This run uses the IHP SG13G2 PDK with a modified .lib file. The gates' delay, capacitance and power values were changed, so the results differ from those of the original IHP SG13G2. The other PDK files (.lef, .gds, wire RC) are unchanged.

## src/rtl/uart_rx.sv

```systemverilog
// 16x-oversampled UART receiver: 2-flop synchroniser, mid-bit majority vote,
// optional parity, framing/overrun detection and a one-entry valid/ready holding register.
module uart_rx #(
    parameter int CLK_HZ     = 50000000,
    parameter int BAUD       = 115200,
    parameter int OVERSAMPLE = 16,
    parameter int PARITY     = 0
) (
    input  logic       clk_50,
    input  logic       reset_n,
    input  logic       rx_line,
    output logic [7:0] rx_data,
    output logic       rx_valid,
    input  logic       rx_ready,
    output logic       frame_err,
    output logic       parity_err,
    output logic       overrun,
    output logic       busy
);

    localparam int DIV_RAW = CLK_HZ / (BAUD * OVERSAMPLE);
    localparam int DIV     = (DIV_RAW < 1) ? 1 : DIV_RAW;
    localparam int PW      = (DIV > 1) ? $clog2(DIV) : 1;

    typedef enum logic [2:0] {
        S_IDLE,
        S_START,
        S_DATA,
        S_PARITY,
        S_STOP,
        S_WAIT_HIGH
    } state_t;

    state_t      state_q, state_d;
    logic        meta_q, rx_s_q;
    logic [PW-1:0] presc_q, presc_d;
    logic [3:0]  idx_q, idx_d;
    logic        s7_q, s7_d, s8_q, s8_d;
    logic [2:0]  bit_cnt_q, bit_cnt_d;
    logic [7:0]  shift_q, shift_d;
    logic        par_err_q, par_err_d;
    logic [7:0]  rx_data_q, rx_data_d;
    logic        rx_valid_q, rx_valid_d;
    logic        frame_err_q, frame_err_d;
    logic        parity_err_q, parity_err_d;
    logic        overrun_q, overrun_d;

    logic tick, maj, sample_now, bit_end, commit, stop_bit, transfer;

    always_ff @(posedge clk_50 or negedge reset_n) begin
        if (!reset_n) begin
            meta_q <= 1'b1;
            rx_s_q <= 1'b1;
        end else begin
            meta_q <= rx_line;
            rx_s_q <= meta_q;
        end
    end

    always_ff @(posedge clk_50 or negedge reset_n) begin
        if (!reset_n) begin
            state_q      <= S_IDLE;
            presc_q      <= '0;
            idx_q        <= '0;
            s7_q         <= 1'b0;
            s8_q         <= 1'b0;
            bit_cnt_q    <= '0;
            shift_q      <= '0;
            par_err_q    <= 1'b0;
            rx_data_q    <= '0;
            rx_valid_q   <= 1'b0;
            frame_err_q  <= 1'b0;
            parity_err_q <= 1'b0;
            overrun_q    <= 1'b0;
        end else begin
            state_q      <= state_d;
            presc_q      <= presc_d;
            idx_q        <= idx_d;
            s7_q         <= s7_d;
            s8_q         <= s8_d;
            bit_cnt_q    <= bit_cnt_d;
            shift_q      <= shift_d;
            par_err_q    <= par_err_d;
            rx_data_q    <= rx_data_d;
            rx_valid_q   <= rx_valid_d;
            frame_err_q  <= frame_err_d;
            parity_err_q <= parity_err_d;
            overrun_q    <= overrun_d;
        end
    end

    always_comb begin
        state_d      = state_q;
        presc_d      = presc_q;
        idx_d        = idx_q;
        s7_d         = s7_q;
        s8_d         = s8_q;
        bit_cnt_d    = bit_cnt_q;
        shift_d      = shift_q;
        par_err_d    = par_err_q;
        rx_data_d    = rx_data_q;
        rx_valid_d   = rx_valid_q;
        frame_err_d  = frame_err_q;
        parity_err_d = parity_err_q;
        overrun_d    = 1'b0;
        commit       = 1'b0;
        stop_bit     = 1'b1;

        tick       = (presc_q == PW'(DIV - 1));
        maj        = (s7_q & s8_q) | (s7_q & rx_s_q) | (s8_q & rx_s_q);
        sample_now = tick && (idx_q == 4'd9);
        bit_end    = tick && (idx_q == 4'd15);
        transfer   = rx_valid_q && rx_ready;

        if (tick) begin
            presc_d = '0;
            idx_d   = idx_q + 4'd1;
        end else begin
            presc_d = presc_q + PW'(1);
        end
        if (tick && idx_q == 4'd7) s7_d = rx_s_q;
        if (tick && idx_q == 4'd8) s8_d = rx_s_q;

        case (state_q)
            S_IDLE: begin
                // Falling edge realigns the bit grid so tick 15 lands on bit boundaries
                if (!rx_s_q) begin
                    state_d   = S_START;
                    presc_d   = '0;
                    idx_d     = '0;
                    par_err_d = 1'b0;
                end
            end
            S_START: begin
                if (sample_now && maj) begin
                    state_d = S_IDLE;
                end else if (bit_end) begin
                    state_d   = S_DATA;
                    bit_cnt_d = '0;
                end
            end
            S_DATA: begin
                if (sample_now) shift_d = {maj, shift_q[7:1]};
                if (bit_end) begin
                    if (bit_cnt_q == 3'd7) begin
                        state_d = (PARITY != 0) ? S_PARITY : S_STOP;
                    end else begin
                        bit_cnt_d = bit_cnt_q + 3'd1;
                    end
                end
            end
            S_PARITY: begin
                if (sample_now) begin
                    par_err_d = (PARITY == 1) ? ~(^shift_q ^ maj) : (^shift_q ^ maj);
                end
                if (bit_end) state_d = S_STOP;
            end
            S_STOP: begin
                // Leave at the mid-bit decision so a back-to-back start edge is not missed
                if (sample_now) begin
                    commit   = 1'b1;
                    stop_bit = maj;
                    state_d  = maj ? S_IDLE : S_WAIT_HIGH;
                end
            end
            S_WAIT_HIGH: begin
                if (rx_s_q) state_d = S_IDLE;
            end
            default: state_d = S_IDLE;
        endcase

        if (commit && (!rx_valid_q || transfer)) begin
            rx_data_d    = shift_q;
            frame_err_d  = ~stop_bit;
            parity_err_d = (PARITY != 0) && par_err_q;
            rx_valid_d   = 1'b1;
        end else if (commit) begin
            overrun_d = 1'b1;
        end else if (transfer) begin
            rx_valid_d = 1'b0;
        end
    end

    assign rx_data    = rx_data_q;
    assign rx_valid   = rx_valid_q;
    assign frame_err  = frame_err_q;
    assign parity_err = parity_err_q;
    assign overrun    = overrun_q;
    assign busy       = (state_q != S_IDLE);

endmodule
```

## config.mk

```make
export PLATFORM = ihp-sg13g2
export DESIGN_NAME = uart_rx
export DESIGN_NICKNAME = d
export VERILOG_FILES = /design/src/rtl/uart_rx.sv
export SDC_FILE = /design/constraint.sdc
export NUM_CORES = 1
export LEC_CHECK = 0
export ABC_AREA = 1
export BUFFER_PORTS_ARGS = -buffer_cell sg13g2_buf_2
export CORE_UTILIZATION = 55
export CTS_BUF_LIST = sg13g2_buf_8
export DETAILED_ROUTE_END_ITERATION = 16
export LIB_FILES = /design/modified/sg13g2_stdcell_typ_1p20V_25C.lib
export PLACE_DENSITY = 0.74
export SYNTH_ARGS = -nofsm -noshare
export SYNTH_HDL_FRONTEND = slang
export SYNTH_SLANG_ARGS = --single-unit
```

## constraint.sdc

```tcl
create_clock -name clk_50 -period 2.74 [get_ports clk_50]
set_input_delay 0.137 -clock clk_50 [delete_from_list [all_inputs] [get_ports clk_50]]
set_output_delay 0.137 -clock clk_50 [all_outputs]
set_load 0.01 [all_outputs]
```

## ihp-sg13g2_excerpts/config.mk

```make
# From ihp-sg13g2/config.mk (excerpt)
# A value set with ?= is a default, which the design's own settings replace.
export DONT_USE_CELLS += \
sg13g2_lgcp_1 \
sg13g2_sighold \
sg13g2_slgcp_1 \
sg13g2_dfrbp_2
export IO_PLACER_V ?= Metal2
export IO_PLACER_H ?= Metal3
export MIN_ROUTING_LAYER    ?= Metal2
export MAX_ROUTING_LAYER    ?= Metal5
```

## ihp-sg13g2_excerpts/tech.lef

```lef
# From ihp-sg13g2/lef/sg13g2_tech.lef (excerpt)
LAYER Metal1
  TYPE ROUTING ;
  DIRECTION HORIZONTAL ;
  PITCH 0.42 ;
  WIDTH 0.16 ;
END Metal1
LAYER Metal2
  TYPE ROUTING ;
  DIRECTION VERTICAL ;
  PITCH 0.48 ;
  WIDTH 0.20 ;
END Metal2
LAYER Metal3
  TYPE ROUTING ;
  DIRECTION HORIZONTAL ;
  PITCH 0.42 ;
  WIDTH 0.20 ;
END Metal3
LAYER Metal4
  TYPE ROUTING ;
  DIRECTION VERTICAL ;
  PITCH 0.48 ;
  WIDTH 0.20 ;
END Metal4
LAYER Metal5
  TYPE ROUTING ;
  DIRECTION HORIZONTAL ;
  PITCH 0.42 ;
  WIDTH 0.20 ;
END Metal5
# From ihp-sg13g2/lef/sg13g2_stdcell.lef (excerpt)
SITE CoreSite
  CLASS CORE ;
  SIZE 0.48 BY 3.78 ;
END CoreSite
```

## ihp-sg13g2_excerpts/setRC.tcl

```tcl
# From ihp-sg13g2/setRC.tcl (excerpt)
# kohm/um and pF/um, for estimates until the routed wires are extracted.
set_layer_rc -layer Metal2 -resistance 2.53519E-03 -capacitance 1.69121E-04
set_layer_rc -layer Metal3 -resistance 1.54329E-03 -capacitance 1.82832E-04
set_layer_rc -layer Metal4 -resistance 6.31424E-04 -capacitance 1.66454E-04
set_layer_rc -layer Metal5 -resistance 6.84051E-04 -capacitance 8.57431E-05
set_wire_rc -signal -resistance 2.07259E-03 -capacitance 1.73072E-04
set_wire_rc -clock -resistance 2.48603E-03 -capacitance 1.44812E-04
```

## ihp-sg13g2_excerpts/modified/cells.lib

```liberty
/* modified .lib (not the original values) */
/* An excerpt, not the whole library; the values are the modified ones that the flow read. It holds,
   for a selection of cell families, the type with the most instances after synthesis (run 1). Some
   cells of the worst setup path after synthesis (run 1) are included. Some of that path's arcs have
   their delay table, with only the index points near the path's slews and loads. Where several
   tables fit an arc's edges, the slowest sets its delay; tables that set no delay on this path are
   left out. The other tables are samples, cut to their first index points. Other cells, attributes
   and tables are omitted. */
/* /design/modified/sg13g2_stdcell_typ_1p20V_25C.lib (modified) */
library (sg13g2_stdcell_typ_1p20V_25C) {
  delay_model : table_lookup;
  capacitive_load_unit (1,pf);
  leakage_power_unit : "1pW";
  time_unit : "1ns";
  voltage_unit : "1V";
  input_threshold_pct_fall : 50;
  input_threshold_pct_rise : 50;
  nom_voltage : 1.2;
  output_threshold_pct_fall : 50;
  output_threshold_pct_rise : 50;
  slew_lower_threshold_pct_fall : 20;
  slew_lower_threshold_pct_rise : 20;
  slew_upper_threshold_pct_fall : 80;
  slew_upper_threshold_pct_rise : 80;
  power_lut_template (POWER_7x7ds1) {
    variable_1 : input_transition_time;
    variable_2 : total_output_net_capacitance;
  }
  lu_table_template (TIMING_DELAY_7x7ds1) {
    variable_1 : input_net_transition;
    variable_2 : total_output_net_capacitance;
  }
  power_lut_template (passive_POWER_7x1ds1) {
    variable_1 : input_transition_time;
  }
  cell (sg13g2_a21oi_1) {
    area : 9.072;
    cell_leakage_power : 255.284;
    pin (Y) {
      direction : "output";
      function : "!((A1*A2)+B1)";
      timing () {
        related_pin : "A1";
        timing_sense : negative_unate;
        timing_type : combinational;
        cell_rise (TIMING_DELAY_7x7ds1) {
          index_1 ("0.0186, 0.0966");
          index_2 ("0.001, 0.0234, 0.039");
          values ( \
            "0.0614524, 0.234101, 0.352044", \
            "0.0951686, 0.276622, 0.395121" \
          );
        }
      }
    }
    pin (A1) {
      direction : "input";
      capacitance : 0.00286322;
    }
    pin (A2) {
      direction : "input";
      capacitance : 0.00289702;
    }
    pin (B1) {
      direction : "input";
      capacitance : 0.00273438;
    }
  }
  cell (sg13g2_and2_1) {
    area : 9.072;
    cell_leakage_power : 172.013;
    pin (X) {
      direction : "output";
      function : "(A*B)";
      timing () {
        related_pin : "A";
        timing_sense : positive_unate;
        timing_type : combinational;
        cell_rise (TIMING_DELAY_7x7ds1) {
          index_1 ("0.0186, 0.0966, 0.174");
          index_2 ("0.001, 0.0234");
          values ( \
            "0.0676235, 0.137784", \
            "0.100457, 0.17161", \
            "0.122003, 0.193999" \
          );
        }
      }
    }
    pin (A) {
      direction : "input";
      capacitance : 0.00221203;
    }
    pin (B) {
      direction : "input";
      capacitance : 0.00220642;
    }
  }
  cell (sg13g2_buf_8) {
    area : 23.5872;
    cell_leakage_power : 1025.18;
    pin (X) {
      direction : "output";
      function : "A";
      timing () {
        related_pin : "A";
        timing_sense : positive_unate;
        timing_type : combinational;
        cell_rise (TIMING_DELAY_7x7ds1) {
          index_1 ("0.0966, 0.174, 0.3294");
          index_2 ("0.001, 0.1872");
          values ( \
            "0.0955521, 0.171049", \
            "0.120642, 0.198141", \
            "0.156921, 0.238973" \
          );
        }
      }
    }
    pin (A) {
      direction : "input";
      capacitance : 0.00856578;
    }
  }
  cell (sg13g2_dfrbpq_1) {
    area : 48.9888;
    cell_leakage_power : 638.145;
    pin (Q) {
      direction : "output";
      function : "IQ";
      timing () {
        related_pin : "CLK";
        timing_sense : non_unate;
        timing_type : rising_edge;
        cell_fall (TIMING_DELAY_7x7ds1) {
          index_1 ("0.0186, 0.0966");
          index_2 ("0.001, 0.0234");
          values ( \
            "0.138857, 0.188206", \
            "0.172705, 0.222168" \
          );
        }
      }
    }
    pin (CLK) {
      direction : "input";
      capacitance : 0.00235423;
      internal_power () {
        rise_power (passive_POWER_7x1ds1) {
          index_1 ("0.0186, 0.0966");
          values ( \
            "0.0104945, 0.0101275" \
          );
        }
      }
    }
    pin (D) {
      direction : "input";
      capacitance : 0.00120668;
    }
    pin (RESET_B) {
      direction : "input";
      capacitance : 0.00432366;
    }
    ff (IQ,IQN) {
      clear : "RESET_B'";
      clocked_on : "CLK";
      next_state : "D";
    }
  }
  cell (sg13g2_inv_1) {
    area : 5.4432;
    cell_leakage_power : 110.256;
    pin (Y) {
      direction : "output";
      function : "!(A)";
      timing () {
        related_pin : "A";
        timing_sense : negative_unate;
        timing_type : combinational;
        cell_rise (TIMING_DELAY_7x7ds1) {
          index_1 ("0.0186, 0.0966, 0.174");
          index_2 ("0.001, 0.0234, 0.039");
          values ( \
            "0.027968, 0.11546, 0.174266", \
            "0.0541734, 0.173235, 0.234385", \
            "0.0672646, 0.219001, 0.287282" \
          );
        }
      }
    }
    pin (A) {
      direction : "input";
      capacitance : 0.00278143;
    }
  }
  cell (sg13g2_mux2_1) {
    area : 18.144;
    cell_leakage_power : 332.558;
    pin (X) {
      direction : "output";
      function : "(!S*A0)+(S*A1)";
      timing () {
        related_pin : "S";
        timing_sense : negative_unate;
        timing_type : combinational;
        when : "(A0 * !A1)";
        cell_fall (TIMING_DELAY_7x7ds1) {
          index_1 ("0.0186, 0.0966, 0.174");
          index_2 ("0.001, 0.0234");
          values ( \
            "0.152468, 0.225152", \
            "0.189191, 0.261797", \
            "0.212593, 0.285068" \
          );
        }
      }
    }
    pin (A0) {
      direction : "input";
      capacitance : 0.00216883;
    }
    pin (A1) {
      direction : "input";
      capacitance : 0.00225;
    }
    pin (S) {
      direction : "input";
      capacitance : 0.00393924;
    }
  }
  cell (sg13g2_nand2_1) {
    area : 7.2576;
    cell_leakage_power : 95.8698;
    pin (Y) {
      direction : "output";
      function : "!(A*B)";
      internal_power () {
        related_pin : "B";
        rise_power (POWER_7x7ds1) {
          index_1 ("0.0186, 0.0966, 0.174");
          index_2 ("0.001, 0.0234");
          values ( \
            "0.0017647, 0.00189817", \
            "0.00162669, 0.00177502", \
            "0.00173194, 0.00171923" \
          );
        }
      }
    }
    pin (A) {
      direction : "input";
      capacitance : 0.00346312;
    }
    pin (B) {
      direction : "input";
      capacitance : 0.00357374;
    }
  }
  cell (sg13g2_nand2_2) {
    area : 10.8864;
    pin (Y) {
      direction : "output";
      function : "!(A*B)";
      timing () {
        related_pin : "A";
        timing_sense : negative_unate;
        timing_type : combinational;
        cell_fall (TIMING_DELAY_7x7ds1) {
          index_1 ("0.0186, 0.0966, 0.174");
          index_2 ("0.001, 0.0468, 0.078");
          values ( \
            "0.0363643, 0.168318, 0.25543", \
            "0.0637501, 0.222549, 0.31072", \
            "0.0792018, 0.269654, 0.363234" \
          );
        }
      }
    }
    pin (A) {
      direction : "input";
      capacitance : 0.00670994;
    }
    pin (B) {
      direction : "input";
      capacitance : 0.00685576;
    }
  }
  cell (sg13g2_nand3_1) {
    area : 9.072;
    pin (Y) {
      direction : "output";
      function : "!(A*B*C)";
      timing () {
        related_pin : "A";
        timing_sense : negative_unate;
        timing_type : combinational;
        cell_fall (TIMING_DELAY_7x7ds1) {
          index_1 ("0.0186, 0.0966");
          index_2 ("0.001, 0.0234, 0.039");
          values ( \
            "0.0575478, 0.236118, 0.358031", \
            "0.090941, 0.284376, 0.406983" \
          );
        }
      }
    }
    pin (A) {
      direction : "input";
      capacitance : 0.00345572;
    }
    pin (B) {
      direction : "input";
      capacitance : 0.00361139;
    }
    pin (C) {
      direction : "input";
      capacitance : 0.003575;
    }
  }
  cell (sg13g2_nor2_1) {
    area : 7.2576;
    cell_leakage_power : 99.5082;
    pin (Y) {
      direction : "output";
      function : "!(A+B)";
      internal_power () {
        related_pin : "B";
        rise_power (POWER_7x7ds1) {
          index_1 ("0.0186, 0.0966");
          index_2 ("0.001, 0.0234");
          values ( \
            "0.00171762, 0.00203889", \
            "0.00165348, 0.00184412" \
          );
        }
      }
    }
    pin (A) {
      direction : "input";
      capacitance : 0.00282783;
    }
    pin (B) {
      direction : "input";
      capacitance : 0.00271473;
    }
  }
  cell (sg13g2_nor2_2) {
    area : 10.8864;
    pin (Y) {
      direction : "output";
      function : "!(A+B)";
      timing () {
        related_pin : "B";
        timing_sense : negative_unate;
        timing_type : combinational;
        cell_rise (TIMING_DELAY_7x7ds1) {
          index_1 ("0.0186, 0.0966, 0.174, 0.3294, 0.6408");
          index_2 ("0.001, 0.0234, 0.039");
          values ( \
            "0.039758, 0.127126, 0.185568", \
            "0.0660287, 0.17055, 0.230304", \
            "0.0795469, 0.206865, 0.271904", \
            "0.0982943, 0.262396, 0.341359", \
            "0.122908, 0.341146, 0.444063" \
          );
        }
      }
    }
    pin (A) {
      direction : "input";
      capacitance : 0.00539709;
    }
    pin (B) {
      direction : "input";
      capacitance : 0.00521202;
    }
  }
  cell (sg13g2_o21ai_1) {
    area : 9.072;
    cell_leakage_power : 234.284;
    pin (Y) {
      direction : "output";
      function : "!((A1+A2)*B1)";
      timing () {
        related_pin : "A1";
        timing_sense : negative_unate;
        timing_type : combinational;
        cell_rise (TIMING_DELAY_7x7ds1) {
          index_1 ("0.0186, 0.0966");
          index_2 ("0.001, 0.0234, 0.039");
          values ( \
            "0.090236, 0.301896, 0.446828", \
            "0.12872, 0.345643, 0.490957" \
          );
        }
      }
    }
    pin (A1) {
      direction : "input";
      capacitance : 0.00300068;
    }
    pin (A2) {
      direction : "input";
      capacitance : 0.00297313;
    }
    pin (B1) {
      direction : "input";
      capacitance : 0.00285657;
    }
  }
  cell (sg13g2_or2_1) {
    area : 9.072;
    cell_leakage_power : 162.002;
    pin (X) {
      direction : "output";
      function : "(A+B)";
      timing () {
        related_pin : "A";
        timing_sense : positive_unate;
        timing_type : combinational;
        cell_rise (TIMING_DELAY_7x7ds1) {
          index_1 ("0.0186, 0.0966, 0.174");
          index_2 ("0.001, 0.0234");
          values ( \
            "0.055803, 0.121118", \
            "0.0925951, 0.158428", \
            "0.116322, 0.183015" \
          );
        }
      }
    }
    pin (A) {
      direction : "input";
      capacitance : 0.00291312;
    }
    pin (B) {
      direction : "input";
      capacitance : 0.0027106;
    }
  }
  cell (sg13g2_tielo) {
    area : 7.2576;
    cell_leakage_power : 101.234;
    pin (L_LO) {
      direction : "output";
      function : "0";
    }
  }
  cell (sg13g2_xnor2_1) {
    area : 14.5152;
    cell_leakage_power : 243.459;
    pin (Y) {
      direction : "output";
      function : "!(A^B)";
      timing () {
        related_pin : "A";
        timing_sense : non_unate;
        timing_type : combinational;
        cell_rise (TIMING_DELAY_7x7ds1) {
          index_1 ("0.0186, 0.0966, 0.174");
          index_2 ("0.001, 0.0234");
          values ( \
            "0.0511323, 0.17523", \
            "0.0770215, 0.205468", \
            "0.0931044, 0.231585" \
          );
        }
      }
    }
    pin (A) {
      direction : "input";
      capacitance : 0.00477852;
    }
    pin (B) {
      direction : "input";
      capacitance : 0.00432506;
    }
  }
}
```

# results with the modified .lib
== The excerpt's cells in the synthesized netlist (run 1) ==
{| class="wikitable"
|+ Instances and area
! library cell !! number !! area of all instances (um^2)
|-
| dfrbpq_1 || 38 || 1861.6
|-
| nor2_1 || 35 || 254.0
|-
| inv_1 || 25 || 136.1
|-
| nand2_1 || 19 || 137.9
|-
| a21oi_1 || 12 || 108.9
|-
| o21ai_1 || 11 || 99.8
|-
| nor2_2 || 4 || 43.5
|-
| nand3_1 || 4 || 36.3
|-
| nand2_2 || 3 || 32.7
|-
| and2_1 || 2 || 18.1
|-
| buf_8 || 1 || 23.6
|-
| mux2_1 || 1 || 18.1
|-
| xnor2_1 || 1 || 14.5
|-
| or2_1 || 1 || 9.1
|-
| tielo || 1 || 7.3
|-
| types not in the excerpt (11) || 38 || 381.0
|-
| total || 196 || 3182.5
|}

== Cell delays on the worst setup path before layout (run 1) ==
Ideal clock, no wire load.

* Kind: reg-to-reg
* Launch clock arrival: 0.0000 ns

{| class="wikitable"
|+ Arc by arc
! library cell !! arc !! edges !! input slew (ns) !! fanout !! load (pF) !! arc delay (ns) !! output arrival (ns)
|-
| dfrbpq_1 || CLK to Q || rise to fall || 0.0000 || 4 || 0.0215 || 0.1760 || 0.1760
|-
| nor3_2 || B to Y || fall to rise || 0.0660 || 1 || 0.0035 || 0.1164 || 0.2924
|-
| nand3_1 || A to Y || rise to fall || 0.0810 || 3 || 0.0127 || 0.1839 || 0.4764
|-
| nor2_2 || B to Y || fall to rise || 0.1745 || 2 || 0.0096 || 0.1286 || 0.6049
|-
| nand2_2 || A to Y || rise to fall || 0.1065 || 3 || 0.0111 || 0.1018 || 0.7067
|-
| nor2_2 || B to Y || fall to rise || 0.0947 || 8 || 0.0282 || 0.1878 || 0.8945
|-
| buf_8 || A to X || rise to rise || 0.1769 || 10 || 0.0302 || 0.1335 || 1.0280
|-
| mux2_1 || S to X || rise to fall || 0.0364 || 1 || 0.0012 || 0.1615 || 1.1895
|}

* Arrival: 1.1895 ns
* Required time: 2.6296 ns
* Path slack: 1.4401 ns

# results with the modified .lib
==> results.sh, run 1 <==
export IMPL_synth_compound_area_share_pct=7.01
export IMPL_netlist_top_cells_count="38 x dfrbpq_1, 35 x nor2_1, 25 x inv_1"
export IMPL_cts_repair_resize_count=0
export IMPL_tightest_slew_ns=0.318
export IMPL_p_leak_nw=223
export IMPL_synth_mux_area_share_pct=0.570
export IMPL_path_clk_slew_ns=0.03
export IMPL_rsz0062_at_grt="no"
export IMPL_grt_overflow=0
export IMPL_yosysTopAreaCellShare_pct=58.5
export IMPL_synthCells=196
export IMPL_grt_metal3_usage_pct=8.88
export IMPL_cts_max_path_buffers=2
export IMPL_synth_area_leaders="dfrbpq_1 58%, nor2_1 8.0%, nor3_1 4.8%"
export IMPL_setup_violations=0
export IMPL_path_cells="inv_2 > nor3_2 > nand3_1 > nor2_2 > nand2_2 > nor2_2 > buf_1 > buf_1 > nor2_1 > a21oi_1"
export IMPL_cts_inserted_buffers=9
export IMPL_place_ws_ns=1.18
export IMPL_synthesis_area_um2=3180
export IMPL_first_pass_iters=4
export IMPL_via_per_inst=5.79
export IMPL_globalplace_congestion=0.466
export IMPL_fmax_ghz=0.642
export IMPL_fin_setup_tns_ns=0
export IMPL_ir_drop_mv=3.59
export IMPL_ant_nets=0
export IMPL_multiInputGateArea_um2=1100
export IMPL_busiest_layer="Metal2"
export IMPL_dieHeight_um=111
export IMPL_drv_fanout=0
export IMPL_syn_to_final_growth_pct=12.1
export IMPL_die_area_um2=12300
export IMPL_critPathLaunchType="register"
export IMPL_grt_max_degree=9
export IMPL_reg2regPathDepth=10
export IMPL_fillers=266
export IMPL_initial_core_util_pct=58.8
export IMPL_rrSetupSlack_ns=1.18
export IMPL_use_metal4_pct=0
export IMPL_post_dp_hpwl_um=3470
export IMPL_rows=19
export IMPL_min_delay_path_depth=2
export IMPL_hold_end="meta_q$_DFF_PN1_"
export IMPL_ys_seq_area_share_pct=58.5
export IMPL_synth_simple_gate_area_share_pct=26.7
export IMPL_avgRoutedWirePerCell_um=19.7
export IMPL_hold_class="in -> reg"
export IMPL_crit_start="presc_q[1]$_DFF_PN0_"
export IMPL_worstPathArrival_ns=1.61
export IMPL_h_tree_depth=3
export IMPL_fin_crit_sh_pct=56.8
export IMPL_metal2_usage_pct=14.4
export IMPL_slowest_stage="nand3_1"
export IMPL_postSynthAreaPerCell_um2=16.2
export IMPL_cts_setup_buffers=0
export IMPL_crit_path_max_fanout=8
export IMPL_wl_metal3_um=1990
export IMPL_yosys_area_top_type="dfrbpq_1"
export IMPL_rr_endpoint="rx_data[7]$_DFFE_PN0P_"
export IMPL_cts_tree="done"
export IMPL_grt_pass1_wl_um=7910
export IMPL_p_per_area_nw_per_um2=393
export IMPL_slew_headroom_pct=87.3
export IMPL_dp_cells=217
export IMPL_fin_cells=228
export IMPL_finalHoldViolations=0
export IMPL_cp_end_kind="register"
export IMPL_critPathKind="reg -> reg"
export IMPL_antenna_found_initial=0
export IMPL_metal4_length_um=82
export IMPL_drc=0
export IMPL_num_vias=1321
export IMPL_root_buffer="buf_8"
export IMPL_dominantRegCellSynth="dfrbpq_1"
export IMPL_post_synth_top_count_cell="dfrbpq_1"
export IMPL_worst_slack_ns=1.18
export IMPL_synth_comb_area_leader="simple AND/OR/NAND/NOR gates"
export IMPL_layout_area_seq_um2=1860
export IMPL_drtIter0Drc=54
export IMPL_grt_pass1_vias=1399
export IMPL_diodes=0
export IMPL_io_buffers=15
export IMPL_min_from="rx_line"
export IMPL_io_pins=17
export IMPL_clock_sinks=38
export IMPL_core_um2=5410
export IMPL_status="finished clean"
export IMPL_drive_gt1_share_pct=18.4
export IMPL_insertion_delay_ns=0.17
export IMPL_routed_wirelength_um=4480
export IMPL_synth_nets=200
export IMPL_rr_startpoint="presc_q[1]$_DFF_PN0_"
export IMPL_synth_distinct_cells=26
export IMPL_hold_buffers=0
export IMPL_tap_cells=0
export IMPL_skew_ns=0.00171
export IMPL_nNetsFinal=232
export IMPL_critPathMaxStageDelay_ns=0.21
export IMPL_track_usage_pct=5.66
export IMPL_post_route_min_period_ns=1.56
export IMPL_wl_metal2_um=2410
export IMPL_ys_warn_count=1
export IMPL_synth_xor_area_share_pct=0.456
export IMPL_cap_violations=0
export IMPL_slew_viol_final=0
export IMPL_die_w_um=111
export IMPL_cp_required_ns=2.79
export IMPL_synth_seq_cells=38
[critical path: cells and delay by family, from the launching register on]
kind	cells	cell delay, ns
AO/OA/AOI/OAI	1	0.08
buffers and inverters	3	0.40
AND/OR/NAND/NOR	6	0.78
flip-flops	1	0.18
[how the worst max path moves through the flow]
| stage | end | slack (ns) | depth (start not counted) |
|---|---|---|---|
| finish | rx_data[7]$_DFFE_PN0P_ | 1.18 | 10 |
| global route | rx_data[7]$_DFFE_PN0P_ | 0.95 | 10 |
| CTS | rx_data[6]$_DFFE_PN0P_ | 1.17 | 10 |
| detailed placement | rx_data[6]$_DFFE_PN0P_ | 1.18 | 10 |
| global placement | rx_data[6]$_DFFE_PN0P_ | 1.25 | 9 |
| floorplan | rx_data[0]$_DFFE_PN0P_ | 1.44 | 7 |
[through the flow]
step	utilization, %	total power [W]	hold slack (ns)	area (µm²)
after floorplan	-	0.00102	0.164	3180
after global placement	61.8	0.00108	0.166	3340
after CTS	65.9	0.00141	0.0783	3570
after detailed placement	61.8	0.00109	0.166	3340
final	65.9	0.00140	0.0843	3570
after global routing	65.9	0.00148	0.0762	3570
[placed cells by master, fill, tap and decap left out, types with 6 or more instances in the layout]
cell type,count
dfrbpq_1,38
nor2_1,35
inv_1,27
nand2_1,19
nor3_1,17
buf_2,15
a21oi_1,12
o21ai_1,11
buf_8,9
buf_1,9
nor2b_1,6
[where the power goes]
part           switching (W)  internal, W  total [W]
clock network       0.000129     0.000185   0.000314
logic               0.000139    0.0000904   0.000230
registers          0.0000482     0.000810   0.000858
total               0.000317      0.00109    0.00140
[registers in the layout, summed over array words and instances, names as in the netlist]
name and cells:
idx_q 4, rx_s_q 1, rx_data 8, presc_q 5
rx_valid 1, frame_err 1, meta_q 1, overrun 1
s7_q 1, shift_q 8, state_q 3, bit_cnt_q 3
s8_q 1
[layout make-up]
class,instances,area share (%)
Clock buffer,9,5.95
Clock inverter,2,0.305
Tie cell,1,0.203
Inverter,29,4.73
Sequential cell,38,52.2
Timing Repair Buffer,24,5.65
Multi-Input combinational cell,125,31.0
[cell families after synthesis]
group,after synthesis
simple gates,99
xor+xnor,1
buf+inv,32
flops,38
mux,1
compound gates,24
other cells,1
[layer usage]
metal,vias up,part of all wire [%]
Metal4,0,1.8
Metal2,590,54
Metal3,14,44
Metal5,-,0
Metal1,717,-
Power figures use the tool's default switching activity.
==> run 2: changes to the inputs <==
- clock period: 2.74 -> 1.49 ns (I/O delays scaled with it)
# results with the modified .lib
==> run 2 against run 1 <==
  * Final cell count is 13% higher
  * Register-to-register slack worse by 1.1 ns
  * Flip-flop and latch count stayed put
==> results.sh, run 2 (synthesized netlist as in run 1, its figures left out) <==
export IMPL_status="finished clean"
export IMPL_wl_metal2_um=3190
export IMPL_layout_area_seq_um2=1870
export IMPL_skew_ns=0.000671
export IMPL_metal2_usage_pct=17.5
export IMPL_tightest_slew_ns=0.315
export IMPL_drtIter0Drc=89
export IMPL_clock_sinks=38
export IMPL_path_clk_slew_ns=0.03
export IMPL_place_ws_ns=-0.0215
export IMPL_wl_metal3_um=2150
export IMPL_hold_slack_ns=0.0134
export IMPL_dieHeight_um=111
export IMPL_first_pass_iters=4
export IMPL_cts_tree="done"
export IMPL_routed_wirelength_um=5620
export IMPL_syn_to_final_growth_pct=23.7
export IMPL_place_area_um2=3390
export IMPL_die_area_um2=12300
export IMPL_hold_buffers=0
export IMPL_metal4_length_um=275
export IMPL_busiest_layer="Metal2"
export IMPL_antenna_found_initial=0
export IMPL_final_cell_area_um2=3940
export IMPL_cts_max_path_buffers=2
export IMPL_grt_pass1_vias=1454
export IMPL_cts_inserted_buffers=9
export IMPL_diodes=0
export IMPL_worstPathArrival_ns=1.51
export IMPL_drv_fanout=0
export IMPL_critPathKind="reg -> reg"
export IMPL_track_usage_pct=6.30
export IMPL_ant_nets=0
export IMPL_dp_cells=223
export IMPL_reg2regPathDepth=11
export IMPL_nNetsFinal=261
export IMPL_num_vias=1480
export IMPL_slew_headroom_pct=87.4
export IMPL_cp_end_kind="register"
export IMPL_avgRoutedWirePerCell_um=21.9
export IMPL_multiInputGateArea_um2=1190
export IMPL_drc=0
export IMPL_fin_crit_sh_pct=97.3
export IMPL_tap_cells=0
export IMPL_via_per_inst=5.76
export IMPL_insertion_delay_ns=0.17
export IMPL_use_metal4_pct=0.0390
export IMPL_setup_violations=0
export IMPL_fmax_ghz=0.690
export IMPL_worst_slack_ns=0.0408
export IMPL_p_total_w=0.00268
export IMPL_core_um2=5410
export IMPL_initial_core_util_pct=58.8
export IMPL_drive_gt1_share_pct=27.6
export IMPL_p_per_area_nw_per_um2=680
export IMPL_hold_class="in -> reg"
export IMPL_layout_cells_most_common="dfrbpq_1"
export IMPL_rows=19
export IMPL_h_tree_depth=3
export IMPL_root_buffer="buf_8"
export IMPL_grt_overflow=0
export IMPL_cp_required_ns=1.55
export IMPL_slew_viol_final=0
export IMPL_final_cell_mix="35 x dfrbpq_1, 31 x buf_1, 29 x nor2_1"
export IMPL_finalHoldViolations=0
export IMPL_p_leak_nw=186
export IMPL_grt_pass1_wl_um=8480
export IMPL_grt_metal3_usage_pct=8.83
export IMPL_ir_drop_mv=3.29
export IMPL_rsz0062_at_grt="yes"
export IMPL_post_dp_hpwl_um=3870
export IMPL_io_buffers=15
export IMPL_fin_cells=257
export IMPL_crit_path_max_fanout=4
export IMPL_io_pins=17
export IMPL_post_route_min_period_ns=1.45
export IMPL_fillers=249
export IMPL_grt_max_degree=9
export IMPL_min_delay_path_depth=2
export IMPL_critPathLaunchType="register"
export IMPL_cap_violations=0
export IMPL_globalplace_congestion=0.467
export IMPL_die_w_um=111
## run 2: changes by cell type in the layout (fill, tap and decap cells not counted), sizes merged
cell / delta
buf: +29
## run 2: final timing paths
check / start / endpoint / slack, ns
hold reg to reg: meta_q$_DFF_PN1_ / rx_s_q$_DFF_PN1_ / 0.17
setup reg to reg: presc_q[0]$_DFF_PN0_ / state_q[2]$_DFFE_PN0P_ / 0.04
max in group asynchronous: reset_n / overrun$_DFF_PN0_ / 0.95
setup / recovery: presc_q[0]$_DFF_PN0_ / state_q[2]$_DFFE_PN0P_ / 0.04
min in group asynchronous: reset_n / presc_q[3]$_DFF_PN0_ / 0.11
hold / removal: rx_line / meta_q$_DFF_PN1_ / 0.01
## run 2: what timing repair did
item                       4_1_cts  5_1_grt
setup endpoints to repair        6       21
setup buffers                    2       21
pin swaps                        1       12
gates resized for setup          0       34
## run 2: metrics by stage
step	setup TNS (ns)	utilization, %
2_1_floorplan	0	-
3_3_place_gp	0	62.6
3_5_place_dp	-0.0397	62.6
4_1_cts	0	67.0
5_1_grt	-1.23	72.7
6_report	0	72.7
## run 2: area by class of cell
cell class	count	area share (%)
Multi-Input combinational cell	125	30.3
Clock inverter	2	0.277
Clock buffer	9	5.39
Tie cell	1	0.184
Timing Repair Buffer	53	12.0
Inverter	29	4.38
Sequential cell	38	47.4
## run 2: power breakdown
part	switching [W]	internal (W)	total [W]
Combinational	0.000301	0.000199	0.000501
Clock	0.000243	0.000339	0.000582
Sequential	0.0000948	0.00150	0.00159
## run 2: worst max-delay path: stages (launching register included)
cell and delay [ns]:
dfrbpq_2 0.18, buf_1 0.08, nor3_2 0.10, nand3_1 0.12, buf_2 0.12, nor2_2 0.10
buf_1 0.10, nor2b_1 0.05, nor3_2 0.13, nor2b_2 0.21, nor2b_1 0.08, nor2_1 0.07
## run 2: layer usage
layer   up-vias  part of all wire (%)
Metal5        -                     0
Metal2      655                    57
Metal3       54                    38
Metal4        0                   4.9
Metal1      771                     -
==> run 3: changes to the inputs <==
- PLACE_DENSITY: 0.74 -> not set
- PLACE_DENSITY_LB_ADDON: not set -> 0.12
- REMOVE_ABC_BUFFERS: not set -> 1
# results with the modified .lib
==> run 3 against run 2 <==
  * Final cell count fell by 7.0%
  * Routed wire length is 15% lower
  * Power decreased by 2.9%
  * Global-route usage fell by 0.55 points
  * First-iteration DRC count down 42%
  * Largest power group unchanged
  * Core utilization is 4.6 points lower
  * Largest cell class unchanged
  * Die area is the same
==> results.sh, run 3 (synthesized netlist as in run 1, its figures left out) <==
export IMPL_status="finished clean"
export IMPL_slew_viol_final=0
export IMPL_grt_pass1_vias=1365
export IMPL_syn_to_final_growth_pct=15.9
export IMPL_via_per_inst=5.77
export IMPL_routed_wirelength_um=4800
export IMPL_cts_tree="done"
export IMPL_hold_class="in -> async"
export IMPL_globalplace_congestion=0.455
export IMPL_grt_max_degree=9
export IMPL_path_clk_slew_ns=0.03
export IMPL_cts_max_path_buffers=2
export IMPL_ir_drop_mv=4.40
export IMPL_layout_area_seq_um2=1870
export IMPL_io_buffers=15
export IMPL_p_per_area_nw_per_um2=705
export IMPL_rsz0062_at_grt="yes"
export IMPL_dieHeight_um=111
export IMPL_die_area_um2=12300
export IMPL_grt_pass1_wl_um=7780
export IMPL_first_pass_iters=4
export IMPL_cap_violations=0
export IMPL_critPathLaunchType="register"
export IMPL_die_w_um=111
export IMPL_skew_ns=0.00339
export IMPL_post_route_min_period_ns=1.45
export IMPL_grt_overflow=0
export IMPL_p_leak_nw=205
export IMPL_post_dp_hpwl_um=3500
export IMPL_clock_sinks=38
export IMPL_layout_cells_most_common="dfrbpq_1"
export IMPL_place_ws_ns=0.0157
export IMPL_worstPathArrival_ns=1.51
export IMPL_core_um2=5410
export IMPL_critPathKind="reg -> reg"
export IMPL_nNetsFinal=243
export IMPL_tap_cells=0
export IMPL_final_cell_mix="35 x dfrbpq_1, 32 x nor2_1, 27 x inv_1"
export IMPL_h_tree_depth=3
export IMPL_finalHoldViolations=0
export IMPL_fillers=268
export IMPL_rows=19
export IMPL_fin_crit_sh_pct=97.3
export IMPL_cp_required_ns=1.55
export IMPL_avgRoutedWirePerCell_um=20.1
export IMPL_num_vias=1379
export IMPL_insertion_delay_ns=0.17
export IMPL_diodes=0
export IMPL_cp_end_kind="register"
export IMPL_crit_path_max_fanout=5
export IMPL_multiInputGateArea_um2=1120
export IMPL_cts_inserted_buffers=9
export IMPL_drc=0
export IMPL_drive_gt1_share_pct=22.6
export IMPL_root_buffer="buf_8"
export IMPL_fmax_ghz=0.690
export IMPL_antenna_found_initial=0
export IMPL_slew_headroom_pct=88.1
export IMPL_initial_core_util_pct=58.8
export IMPL_setup_violations=0
export IMPL_ant_nets=0
export IMPL_drv_fanout=0
export IMPL_p_total_w=0.00260
export IMPL_track_usage_pct=5.76
export IMPL_place_area_um2=3370
export IMPL_drtIter0Drc=52
export IMPL_final_cell_area_um2=3690
export IMPL_io_pins=17
export IMPL_tightest_slew_ns=0.298
export IMPL_worst_slack_ns=0.0404
## run 3: repair_timing
action                                  in CTS  in global routing
endpoints found under the setup margin       0                 17
setup buffers                                0                  6
endpoints found under the hold margin        0                  1
gates resized for setup                      0                 10
hold buffers                                 0                  1
## run 3: where the power goes
group	internal (W)	switching (W)
sequential	0.00150	0.0000837
combinational	0.000174	0.000257
clock	0.000339	0.000247
total	0.00201	0.000588
## run 3: stage by stage
stage	cells	utilization, %	hold WS, ns	setup TNS, ns
final	239	68.2	0.118	0
after global routing	239	68.2	0.114	-0.694
after CTS	232	66.5	0.00659	0
after detailed placement	221	62.4	0.169	0
after global placement	221	62.4	0.167	0
after floorplan	193	-	0.128	0
## run 3: final timing paths
check | start | to | slack [ns] | depth (start not counted)
setup / recovery | presc_q[0]$_DFF_PN0_ | bit_cnt_q[0]$_DFFE_PN0P_ | 0.04 | 10
hold / removal | reset_n | rx_s_q$_DFF_PN1_ | 0.12 | 1
setup reg to reg | presc_q[0]$_DFF_PN0_ | bit_cnt_q[0]$_DFFE_PN0P_ | 0.04 | 10
hold reg to reg | meta_q$_DFF_PN1_ | rx_s_q$_DFF_PN1_ | 0.17 | 0
max in group asynchronous | reset_n | shift_q[0]$_DFFE_PN0P_ | 0.91 | 3
min in group clk_50 | meta_q$_DFF_PN1_ | rx_s_q$_DFF_PN1_ | 0.17 | 0
## run 3: layer usage
layer / part of all wire [%] / global-route usage [%] / routed length (µm)
Metal3: 44 / 8.91 / 2100
Metal4: 2.1 / 0 / 99
Metal5: 0 / 0 / 0
Metal2: 54 / 14.9 / 2600
## run 3: area by class of cell
class / instances / area share [%]
clock buffer: 9 / 5.76
clock inverter: 2 / 0.295
inverter: 29 / 4.57
multi-input combinational: 125 / 30.4
sequential: 38 / 50.6
tie: 1 / 0.197
timing repair buffer: 35 / 8.12
## run 3: worst max-delay path, stage by stage, from the launching register on
cell and delay (ns):
dfrbpq_2 0.18, inv_4 0.04, nand3_1 0.15, nor3_2 0.20
nand2_2 0.13, nor2_2 0.13, nand2_2 0.13, a21oi_2 0.18
inv_2 0.09, nor2_2 0.07, nor2_1 0.05
